===== config.mk =====
export PLATFORM = asap7
export DESIGN_NAME = mul_seq
export DESIGN_NICKNAME = d
export VERILOG_FILES = /design/src/rtl/mul_seq.sv
export SDC_FILE = /design/constraint.sdc
export NUM_CORES = 1
export LEC_CHECK = 0
export BUFFER_PORTS_ARGS = -buffer_cell BUFx2_ASAP7_75t_R
export CAP_MARGIN = 40
export CORE_MARGIN = 1
export CORE_UTILIZATION = 45
export CORNER = WC
export CTS_CLUSTER_DIAMETER = 50
export DETAILED_ROUTE_END_ITERATION = 10
export GPL_ROUTABILITY_DRIVEN = 0
export GPL_TIMING_DRIVEN = 0
export SLEW_MARGIN = 0
export SYNTH_ARGS = -nofsm -noshare
export SYNTH_HDL_FRONTEND = slang
export SYNTH_SLANG_ARGS = --single-unit

===== constraint.sdc =====
# times in ps, capacitances in fF
create_clock -name clk -period 2180 [get_ports clk]
set_input_delay 436 -clock clk [delete_from_list [all_inputs] [get_ports clk]]
set_output_delay 436 -clock clk [all_outputs]
set_load 2 [all_outputs]

===== src/rtl/mul_seq.sv =====
// Iterative shift-and-add multiplier for the RV32M multiply group (MUL/MULH/MULHSU/MULHU).
// Works on operand magnitudes one multiplier bit per clock, then applies the sign in a final cycle.
module mul_seq #(
  parameter int unsigned N = 32
) (
  input  logic         clk,
  input  logic         reset,
  input  logic         start,
  input  logic [1:0]   op,
  input  logic [N-1:0] a,
  input  logic [N-1:0] b,
  output logic         busy,
  output logic         done,
  output logic [N-1:0] result
);

  localparam int unsigned CW = $clog2(N);
  localparam int unsigned W2 = 2 * N;

  localparam logic [1:0] S_IDLE = 2'd0;
  localparam logic [1:0] S_RUN  = 2'd1;
  localparam logic [1:0] S_FIN  = 2'd2;

  localparam logic [1:0] OP_MUL   = 2'b00;
  localparam logic [1:0] OP_MULHU = 2'b11;

  logic [1:0]    r_state, w_state_nx;
  logic [1:0]    r_op, w_op_nx;
  logic          r_neg, w_neg_nx;
  logic [N-1:0]  r_mcand, w_mcand_nx;
  logic [W2-1:0] r_acc, w_acc_nx;
  logic [CW-1:0] r_cnt, w_cnt_nx;
  logic          r_busy, w_busy_nx;
  logic          r_done, w_done_nx;
  logic [N-1:0]  r_result, w_result_nx;

  logic          w_a_neg, w_b_neg;
  logic [N-1:0]  w_a_mag, w_b_mag;
  logic [N:0]    w_sum;
  logic [W2-1:0] w_prod;

  // a is signed for every op except MULHU; b only for MUL/MULH
  assign w_a_neg = (op != OP_MULHU) & a[N-1];
  assign w_b_neg = ~op[1] & b[N-1];
  assign w_a_mag = w_a_neg ? (~a + N'(1)) : a;
  assign w_b_mag = w_b_neg ? (~b + N'(1)) : b;

  // Carry-out kept so the partial product never overflows the upper half
  assign w_sum  = {1'b0, r_acc[W2-1:N]} + (r_acc[0] ? {1'b0, r_mcand} : {(N+1){1'b0}});
  assign w_prod = r_neg ? (~r_acc + W2'(1)) : r_acc;

  always_comb begin
    w_state_nx  = r_state;
    w_op_nx     = r_op;
    w_neg_nx    = r_neg;
    w_mcand_nx  = r_mcand;
    w_acc_nx    = r_acc;
    w_cnt_nx    = r_cnt;
    w_busy_nx   = r_busy;
    w_done_nx   = 1'b0;
    w_result_nx = r_result;
    case (r_state)
      S_IDLE: begin
        if (start) begin
          w_state_nx = S_RUN;
          w_op_nx    = op;
          w_neg_nx   = w_a_neg ^ w_b_neg;
          w_mcand_nx = w_a_mag;
          w_acc_nx   = {{N{1'b0}}, w_b_mag};
          w_cnt_nx   = '0;
          w_busy_nx  = 1'b1;
        end
      end
      S_RUN: begin
        w_acc_nx = {w_sum, r_acc[N-1:1]};
        w_cnt_nx = r_cnt + CW'(1);
        if (r_cnt == CW'(N - 1)) begin
          w_state_nx = S_FIN;
        end
      end
      S_FIN: begin
        w_result_nx = (r_op == OP_MUL) ? w_prod[N-1:0] : w_prod[W2-1:N];
        w_done_nx   = 1'b1;
        w_busy_nx   = 1'b0;
        w_state_nx  = S_IDLE;
      end
      default: begin
        w_state_nx = S_IDLE;
        w_busy_nx  = 1'b0;
      end
    endcase
  end

  always_ff @(posedge clk) begin
    if (reset) begin
      r_state  <= S_IDLE;
      r_op     <= '0;
      r_neg    <= 1'b0;
      r_mcand  <= '0;
      r_acc    <= '0;
      r_cnt    <= '0;
      r_busy   <= 1'b0;
      r_done   <= 1'b0;
      r_result <= '0;
    end else begin
      r_state  <= w_state_nx;
      r_op     <= w_op_nx;
      r_neg    <= w_neg_nx;
      r_mcand  <= w_mcand_nx;
      r_acc    <= w_acc_nx;
      r_cnt    <= w_cnt_nx;
      r_busy   <= w_busy_nx;
      r_done   <= w_done_nx;
      r_result <= w_result_nx;
    end
  end

  assign busy   = r_busy;
  assign done   = r_done;
  assign result = r_result;

endmodule


==> summary.txt, run 1 <==
Floorplanning
  • Site row count: 73
  • Die height: 21.9 um
  • Ports: 103
  • Initial Utilization: between 40% and 50%
  • Core ar.: 392 um^2
  • Die Wd: 21.9 um
  • Die area: 481 um^2

Hold path
  • Worst hold-check path type: reg2reg

Logic synthesis
  • Area leader, netlist: DFFHQNx1
  • Ranking of synthesized cells by area: DFFHQNx1, XNOR2x2, BUFx2
  • Synth top area share: 22.9%
  • Simple-Gate Fraction of Synth Area: 22.5%
  • Mapped cell area: between 150 and 200 um^2
  • Yosys reg bits: 140
  • Ys async rst share: 0%
  • YS warnings: 1
  • Sequential share of the synthesized area: 22.9%
  • Top FF cell, synth: DFFHQNx1
  • Syn_nets: 1542
  • Leading cell types by count after synthesis: BUFx2, DFFHQNx1, XNOR2x2
  • Post-synthesis xor/xnor area fraction: 15.5%
  • Post-synthesis compound-gate area fraction: 28.3%
  • Synthesized area per cell: 0.121 um^2
  • Post-synthesis cell type count: 40
  • Synth Instances: 1472
  • Adder-Cell Fraction of Synth Area: 1.58%
  • Main combinational cell family by area after synthesis: compound AO/OA/AOI/OAI gates
  • Most common cell in the synthesized netlist: BUFx2

Finish
  • Register area: approximately 40 um^2
  • Multi-input logic area: about 120 um^2
  • Ratio of cells with drive above 1 in the final layout: between 40% and 50%
  • Synth-to-Final Area Change: 10.6%
  • # diodes: 0
  • Nets@finish: 1662
  • Fillers: 2220

Timing
  • Setup TNS Final: 0 ps
  • Worst slew pin tran: 154 ps
  • Setup Skew: 8.49 ps
  • Rel. slew slack: 51.9%
  • Tmin final: 1225 ps
  • RSZ-0062 raised after global routing: no
  • Final worst slack: between 900 and 1000 ps
  • Final period utilization: 56.2%
  • Fmax: around 0.82 GHz
  • Setup violators final: 0
  • Hold Vio Cnt, Final: 0
  • Slew Limit Fails: 0

Run status
  • Outcome: completed

Drt
  • Mean routed wirelength per cell: roughly 2.8 um
  • WL final: 4830 um
  • Initial DRC count: 363
  • Drc violations: 0
  • Final ANT Viol Nets: 0
  • Post-DR vias/cell: 8.13
  • Vias post-DR: between 10k and 15k
  • Drt pass-1 iters: 4

Clock tree
  • CTS tree: done
  • Clock root buffer: BUFx4
  • Clock sink total: 140
  • CTS clk-pin slew, worst paths: 25 ps
  • PostCTS Resize Cnt: 0
  • Hold buffer count at cts: 0
  • Post-CTS Setup Inserts: 0
  • TritonCTS buffer count: 17
  • Max H-tree Level: 4
  • Max Buffers Root-to-Sink: 2
  • Clk Latency, worst-skew pair: 133 ps

Place
  • # port buffers: 101
  • Dpl hpwl: 3870 um
  • Place WS: 971 ps

Global route
  • First-pass GRT wire length: 7110 um
  • Vias in the first global route: between 10k and 15k
  • Largest net degree at the start of global routing: 17
  • Grt ovf: 0
  • GR Util All Layers: 12.0%

Critical path
  • Critical Path RT: 2302 ps
  • Worst Setup Path Type: reg2reg
  • Max FO, Critical Path: 10
  • CP Launch Type: register
  • Arr. time, crit path: about 1300 ps
  • Crit. End Element: register

Flow run
  • Maxcap violations: 0

Power and ir drop
  • Pwr dens: slightly below 1000 nW/um^2
  • Leak Pwr: roughly 2700 nW
  • Peak VDD IR: 384 uV
-- registers in the layout, summed over array words and instances (netlist names) --
signal	count
r_acc	64
r_mcand	32
result	32
r_cnt	5
r_op	2
r_state	2
busy	1
done	1
r_neg	1
-- through the flow --
stage                     std cells  instance area [um^2]  hold slack [ps]  utilization, %  power (mW)
final                          1751                   198             87.8            50.4       0.191
after global routing           1751                   198             91.8            50.4       0.196
after CTS                      1751                   198             89.7            50.4       0.191
after detailed placement       1719                   190             87.9            48.6       0.120
after global placement         1719                   190             88.6            48.6       0.120
after floorplan                1472                   179             82.3               -       0.110
-- power by group --
part / leakage (nW) / internal (mW) / switching (mW) / total [mW]
clock: 132 / 0.0447 / 0.0273 / 0.0722
sequential: 373 / 0.0637 / 0.00422 / 0.0683
combinational: 2150 / 0.0246 / 0.0233 / 0.0501
-- final cells by class --
class,instances,area share [%]
flip-flops and latches,140,20.7
clock inverters,8,0.878
plain buffers,170,6.38
inverters,91,2.02
clock buffers,24,2.81
multi-input cells,1071,61.4
well taps,146,2.16
repair buffers,101,3.73
-- logic make-up after synthesis --
kind of cell | Yosys count
AO/OA/AOI/OAI | 440
XOR/XNOR | 172
adder cells (fa/ha/maj) | 21
buffers and inverters | 261
flip-flops | 140
AND/OR/NAND/NOR | 438
-- worst max-delay path, stage by stage (launching register included) --
cell	delay (ps)
DFFHQNx1	112
BUFx2	75
BUFx2	75
BUFx3	68
BUFx2	74
BUFx2	83
BUFx2	84
BUFx2	82
NOR2x1	37
FAx1	80
AOI21x1	28
OA211x2	66
OA21x2	40
OA22x2	46
OA211x2	55
AO21x1	50
AND4x1	41
OR3x1	46
AO33x2	59
-- cell usage in the layout (no fill, tap or decap), drive strengths merged, types with 4 or more instances in the layout --
cell,n
NOR2,54
OA222,4
NOR3,4
XOR2,37
AOI21,59
AO32,19
OR5,7
AOI211,6
BUF,295
OA31,5
AO31,4
AND5,17
MAJ,20
AND2,65
AO33,4
XNOR2,135
OA21,81
DFFHQN,140
OR4,24
OAI22,17
OA22,4
OAI21,30
AND3,56
OA211,54
OR3,69
CKINVDC,4
AO21,110
INV,95
AO221,37
AND4,31
NAND2,65
OR2,45
-- routing by layer --
layer  wire, um  vias up  global-route usage [%]
M1            -     5406                       -
M2         2110     7926                    30.5
M3         2220      814                    22.8
M4          402       95                    2.73
M5           97        0                    2.58
M6            0        0                       0
M7            0        -                       0
-- final timing paths --
| path | from | endpoint | slack (ps) | cells after the start |
|---|---|---|---|---|
| max | r_acc[0] | r_acc[61] | 955 | 18 |
| min | result[0] | result[0] | 88 | 1 |
| max reg2reg | r_acc[0] | r_acc[61] | 955 | 18 |
| min reg2reg | result[0] | result[0] | 88 | 1 |
Power figures use the tool's default switching activity.
==> inputs of run 2 (changes only) <==
--- a/config.mk
+++ b/config.mk
@@ -14,6 +14,7 @@
 export DETAILED_ROUTE_END_ITERATION = 10
 export GPL_ROUTABILITY_DRIVEN = 0
 export GPL_TIMING_DRIVEN = 0
+export PLACE_DENSITY = 0.67
 export SLEW_MARGIN = 0
 export SYNTH_ARGS = -nofsm -noshare
 export SYNTH_HDL_FRONTEND = slang
==> constraint.sdc (replaced) <==
# times in ps, capacitances in fF
create_clock -name clk -period 1087 [get_ports clk]
set_input_delay 217.4 -clock clk [delete_from_list [all_inputs] [get_ports clk]]
set_output_delay 217.4 -clock clk [all_outputs]
set_load 2 [all_outputs]
==> summary.txt, run 2 (same netlist as run 1, synthesis figures left out) <==
Run status
  • Outcome: completed

Critical path
  • RR Startpoint: r_acc[0]
  • R2R cell count: 15
  • Arr. time, crit path: 1183 ps
  • Max FO, Critical Path: 37
  • Crit path cell chain: BUFx2 > BUFx2 > BUFx3 > BUFx2 > NOR2x1 > FAx1 > AOI21x1 > OA211x2 > OA21x2 > OA22x2 > OA211x2 > AO21x1 > AND4x1 > OR3x1 > AO33x2
  • R2R setup slack: 25 ps
  • Crit. End Element: register
  • CP max stage delay: 125 ps
  • Worst Setup Path Type: reg2reg
  • Critical Path RT: 1208 ps
  • CP Launch Type: register
  • CP delay by family, top: buffers and inverters
  • Most used cell along the critical path: BUFx2
  • CP startpoint: r_acc[0]
  • Crit path buf inv count: 4
  • Slowest-stage cell, CP: BUFx3
  • Reg-to-reg endpoint: r_acc[61]

Clock tree
  • Clock root buffer: BUFx4
  • PostCTS Resize Cnt: 0
  • Max Buffers Root-to-Sink: 2
  • Max H-tree Level: 4
  • Post-CTS Setup Inserts: 0
  • CTS tree: done
  • TritonCTS buffer count: 17
  • CTS clk-pin slew, worst paths: roughly 25 ps
  • Clk Latency, worst-skew pair: 131 ps
  • Clock sink total: 140

Place
  • Place WS: -126 ps
  • # port buffers: between 100 and 150
  • Dpl hpwl: ~3700 um

Finish
  • Max reg flops: 64
  • Multi-input logic area: 121 um^2
  • Fin util: 50.0%
  • # diodes: 0
  • Nets@finish: between 1.5k and 2k
  • Synth-to-Final Area Change: 9.66%
  • Register area: 40.8 um^2
  • Ratio of cells with drive above 1 in the final layout: between 40% and 50%
  • Most frequent cells in the layout: BUFx2, DFFHQNx1, XNOR2x2
  • Largest register by flop count: r_acc
  • Most common cell after layout, fill and taps aside: BUFx2
  • Fillers: approximately 2.1k

Global route
  • Vias in the first global route: 12.3k
  • Largest net degree at the start of global routing: 38
  • First-pass GRT wire length: 6870 um
  • GR Util All Layers: 11.4%
  • Grt ovf: 0

Hold path
  • Worst hold-check path type: reg2reg
  • Min-delay src: result[0]
  • Hold Path Depth: 1
  • Worst hold endpoint: result[0]

Drt
  • Post-DR vias/cell: ~8
  • Detail Route M3 WL: 2140 um
  • WL final: 4610 um
  • Initial DRC count: 309
  • Final ANT Viol Nets: 0
  • Drt pass-1 iters: 4
  • Vias post-DR: 14.3k
  • Mean routed wirelength per cell: 2.63 um
  • M2 wire length: 1880 um
  • M4 WL: 484 um
  • Drc violations: 0

Timing
  • Tmin final: 1062 ps
  • Slew Limit Fails: 0
  • Setup TNS Final: 0 ps
  • Hold Vio Cnt, Final: 0
  • Fmax: 0.942 GHz
  • Setup violators final: 0
  • Final period utilization: 97.7%
  • Final worst slack: 24.9 ps
  • Setup Skew: around 8 ps
  • Worst slew pin tran: 214 ps
  • Rel. slew slack: between 30% and 40%
  • RSZ-0062 raised after global routing: no

Power and ir drop
  • Leak Pwr: 2620 nW
  • Peak VDD IR: approximately 840 uV
  • Pwr dens: 1830 nW/um^2

Floorplanning
  • Core ar.: around 400 um^2
  • Initial Utilization: 45.6%
  • Die height: 21.9 um
  • Die Wd: between 20 and 25 um
  • Die area: about 480 um^2
  • Ports: 103
  • Site row count: 73

Flow run
  • Maxcap violations: 0
## run 2: how the worst max path moves through the flow
stage	end	slack, ps	cells after the start
final	r_acc[61]	25	15
after CTS	r_acc[61]	32	15
after global routing	r_acc[61]	9	15
after floorplan	r_acc[61]	59	18
after detailed placement	r_acc[61]	-126	18
after global placement	r_acc[61]	-121	18
## run 2: worst register-to-register path, stage delays in order (launching register included)
cell      delay [ps]
DFFHQNx1         115
BUFx2             77
BUFx2             77
BUFx3            125
BUFx2            100
NOR2x1            39
FAx1              83
AOI21x1           29
OA211x2           66
OA21x2            41
OA22x2            46
OA211x2           56
AO21x1            52
AND4x1            41
OR3x1             46
AO33x2            59
## run 2: through the flow
step	total power [mW]	cells	area [um^2]	hold slack, ps
final	0.358	1748	196	88.4
after floorplan	0.218	1472	179	82.3
after CTS	0.358	1748	196	88.6
after global placement	0.236	1719	190	88.5
after global routing	0.367	1748	196	94.0
after detailed placement	0.237	1719	190	86.8
## run 2: area by class of cell
cell class | count | area share (%)
plain buffers | 167 | 6.32
clock buffers | 21 | 2.17
clock inverters | 11 | 0.819
inverters | 91 | 2.03
multi-input cells | 1071 | 61.9
flip-flops and latches | 140 | 20.8
well taps | 146 | 2.17
repair buffers | 101 | 3.76
## run 2: where the power goes
group          switching, mW  total (mW)  internal (mW)
registers            0.00830       0.136          0.128
logic                 0.0460      0.0974         0.0493
clock network         0.0548       0.124         0.0692
## run 2: timing repair
item	CTS	global route
endpoints found under the setup margin	13	0
hold buffers	0	0
hold endpoints to repair	0	0
## run 2: layer usage
layer  up-vias  global-route usage [%]  part of all wire (%)
M7           -                       0                     0
M3         990                    21.9                    46
M2        7806                    28.1                    41
M5           0                    2.56                   2.2
M4          95                    3.11                    11
M1        5401                       -                     -
M6           0                       0                     0
==> inputs of run 3 (changes only) <==
--- a/config.mk
+++ b/config.mk
@@ -8,13 +8,11 @@
 export BUFFER_PORTS_ARGS = -buffer_cell BUFx2_ASAP7_75t_R
 export CAP_MARGIN = 40
 export CORE_MARGIN = 1
-export CORE_UTILIZATION = 45
+export CORE_UTILIZATION = 35
 export CORNER = WC
-export CTS_CLUSTER_DIAMETER = 50
 export DETAILED_ROUTE_END_ITERATION = 10
 export GPL_ROUTABILITY_DRIVEN = 0
 export GPL_TIMING_DRIVEN = 0
-export PLACE_DENSITY = 0.67
 export SLEW_MARGIN = 0
 export SYNTH_ARGS = -nofsm -noshare
 export SYNTH_HDL_FRONTEND = slang
==> summary.txt, run 3 (same netlist as run 1, synthesis figures left out) <==
Global route
  • Vias in the first global route: 12.5k
  • First-pass GRT wire length: 7120 um
  • Grt ovf: 0
  • Largest net degree at the start of global routing: 38
  • GR Util All Layers: 9.44%

Critical path
  • Max FO, Critical Path: 37
  • Arr. time, crit path: roughly 1200 ps
  • Critical Path Stages: 15
  • Crit path buf inv count: 4
  • R2R cell count: 15
  • CP Launch Type: register
  • CP max stage delay: 117 ps
  • Reg-to-reg endpoint: r_acc[61]
  • Critical Path RT: around 1200 ps
  • RR Startpoint: r_acc[0]
  • R2R setup slack: 25 ps
  • CP startpoint: r_acc[0]
  • Slowest-stage cell, CP: BUFx4
  • Worst Setup Path Type: reg2reg
  • Crit path cell chain: BUFx2 > BUFx2 > BUFx4 > BUFx2 > NOR2x1 > FAx1 > AOI21x1 > OA211x2 > OA21x2 > OA22x2 > OA211x2 > AO21x1 > AND4x1 > OR3x1 > AO33x2
  • Crit. End Element: register
  • Crit path to: r_acc[61]
  • Most used cell along the critical path: BUFx2
  • CP delay by family, top: buffers and inverters

Floorplanning
  • Die height: 24.6 um
  • Die Wd: 24.6 um
  • Die area: roughly 600 um^2
  • Core ar.: 505 um^2
  • Site row count: 83
  • Ports: 103
  • Initial Utilization: a little over a third

Finish
  • Ratio of cells with drive above 1 in the final layout: 47.3%
  • Nets@finish: about 1.7k
  • Max reg flops: 64
  • Largest register by flop count: r_acc
  • Most frequent cells in the layout: BUFx2, DFFHQNx1, XNOR2x2
  • Layout Cells excl Fill: 1767
  • # diodes: 0
  • Fin util: 39.3%
  • Most common cell after layout, fill and taps aside: BUFx2
  • Synth-to-Final Area Change: 11.0%

Timing
  • Setup Skew: ~16 ps
  • Worst slew pin tran: 175 ps
  • Rel. slew slack: around 45%
  • Final period utilization: 97.7%
  • Setup violators final: 0
  • RSZ-0062 raised after global routing: no
  • Worst hold slack: 93.9 ps
  • Tmin final: 1062 ps
  • Fmax: 0.941 GHz
  • Final worst slack: 24.7 ps
  • Slew Limit Fails: 0
  • Hold Vio Cnt, Final: 0

Power and ir drop
  • P_int: 0.287 mW
  • Gate power share: between 20 and 25%
  • Tot Pwr: around 0.40 mW
  • Pwr dens: just over 2000 nW/um^2
  • Net Sw Power: 0.110 mW
  • Flop pwr share: 34.2%
  • Clock network fraction of design power: 41.4%
  • Peak VDD IR: 1250 uV
  • Leak Pwr: 2670 nW
  • Switching part of the total: 27.6%

Place
  • # port buffers: 101
  • Place WS: -128 ps
  • Dpl hpwl: 3890 um
  • Placed cells: 1739

Flow run
  • Maxcap violations: 0

Hold path
  • Worst hold-check path type: reg2reg

Drt
  • Drt pass-1 iters: 4
  • Drc violations: 0
  • Initial DRC count: between 300 and 400
  • Mean routed wirelength per cell: approximately 2.7 um
  • Final ANT Viol Nets: 0
  • WL final: 4780 um
  • Post-DR vias/cell: 8.02
  • Vias post-DR: around 14k

Clock tree
  • CTS clk-pin slew, worst paths: 19 ps
  • CTS tree: done
  • Max H-tree Level: 4
  • Clock root buffer: BUFx8
  • TritonCTS buffer count: 17
  • Clk Latency, worst-skew pair: 122 ps
  • Clock sink total: 140
  • Hold buffer count at cts: 0
  • Post-CTS Setup Inserts: 0
  • Max Buffers Root-to-Sink: 2
  • PostCTS Resize Cnt: 0

Run status
  • Outcome: completed
-- run 3: changes by cell type in the layout (fill, tap and decap cells not counted), moves of 2 or more --
cell | previous run | this run
INVx6 | 3 | 1
INVx5 | 5 | 1
BUFx10 | 17 | 2
BUFx16f | 0 | 16
BUFx2 | 260 | 263
-- run 3: power by group through the flow --
stage | Clock (mW) | Combinational, mW | Sequential [mW]
after global routing | 0.172 | 0.102 | 0.137
after CTS | 0.168 | 0.0973 | 0.137
after global placement | 0 | 0.0970 | 0.140
after floorplan | 0 | 0.0806 | 0.138
after detailed placement | 0 | 0.0974 | 0.140
final | 0.166 | 0.0976 | 0.137
-- run 3: how the worst min path moves through the flow --
stage          startpoint        end  slack, ps  depth (start not counted)
6_report        result[0]  result[0]         94                          1
2_1_floorplan   result[4]  result[4]         82                          1
4_1_cts         result[0]  result[0]         94                          1
3_3_place_gp    result[0]  result[0]         93                          1
3_5_place_dp    result[0]  result[0]         92                          1
5_1_grt         result[4]  result[4]         98                          1
-- run 3: cell type report --
type / instances / area, um^2
inverters: 91 / 3.98
plain buffers: 167 / 12.4
flip-flops and latches: 140 / 40.8
clock buffers: 26 / 7.04
clock inverters: 5 / 0.685
well taps: 166 / 4.84
fillers: 2469 / 306
multi-input cells: 1071 / 121
repair buffers: 101 / 7.36
-- run 3: routing by layer --
metal,track usage (%),routed length [um],part of all wire (%)
M2,23.1,2030,42
M3,18.5,2260,47
M4,2.26,395,8.3
M5,2.01,97,2.0
M6,0,0,0
M7,0,0,0
-- run 3: stage by stage --
stage               TNS (ps)  cell area (um^2)
finish                     0               198
global placement       -1238               191
detailed placement     -1201               191
floorplan                  0               179
global route               0               198
CTS                        0               198
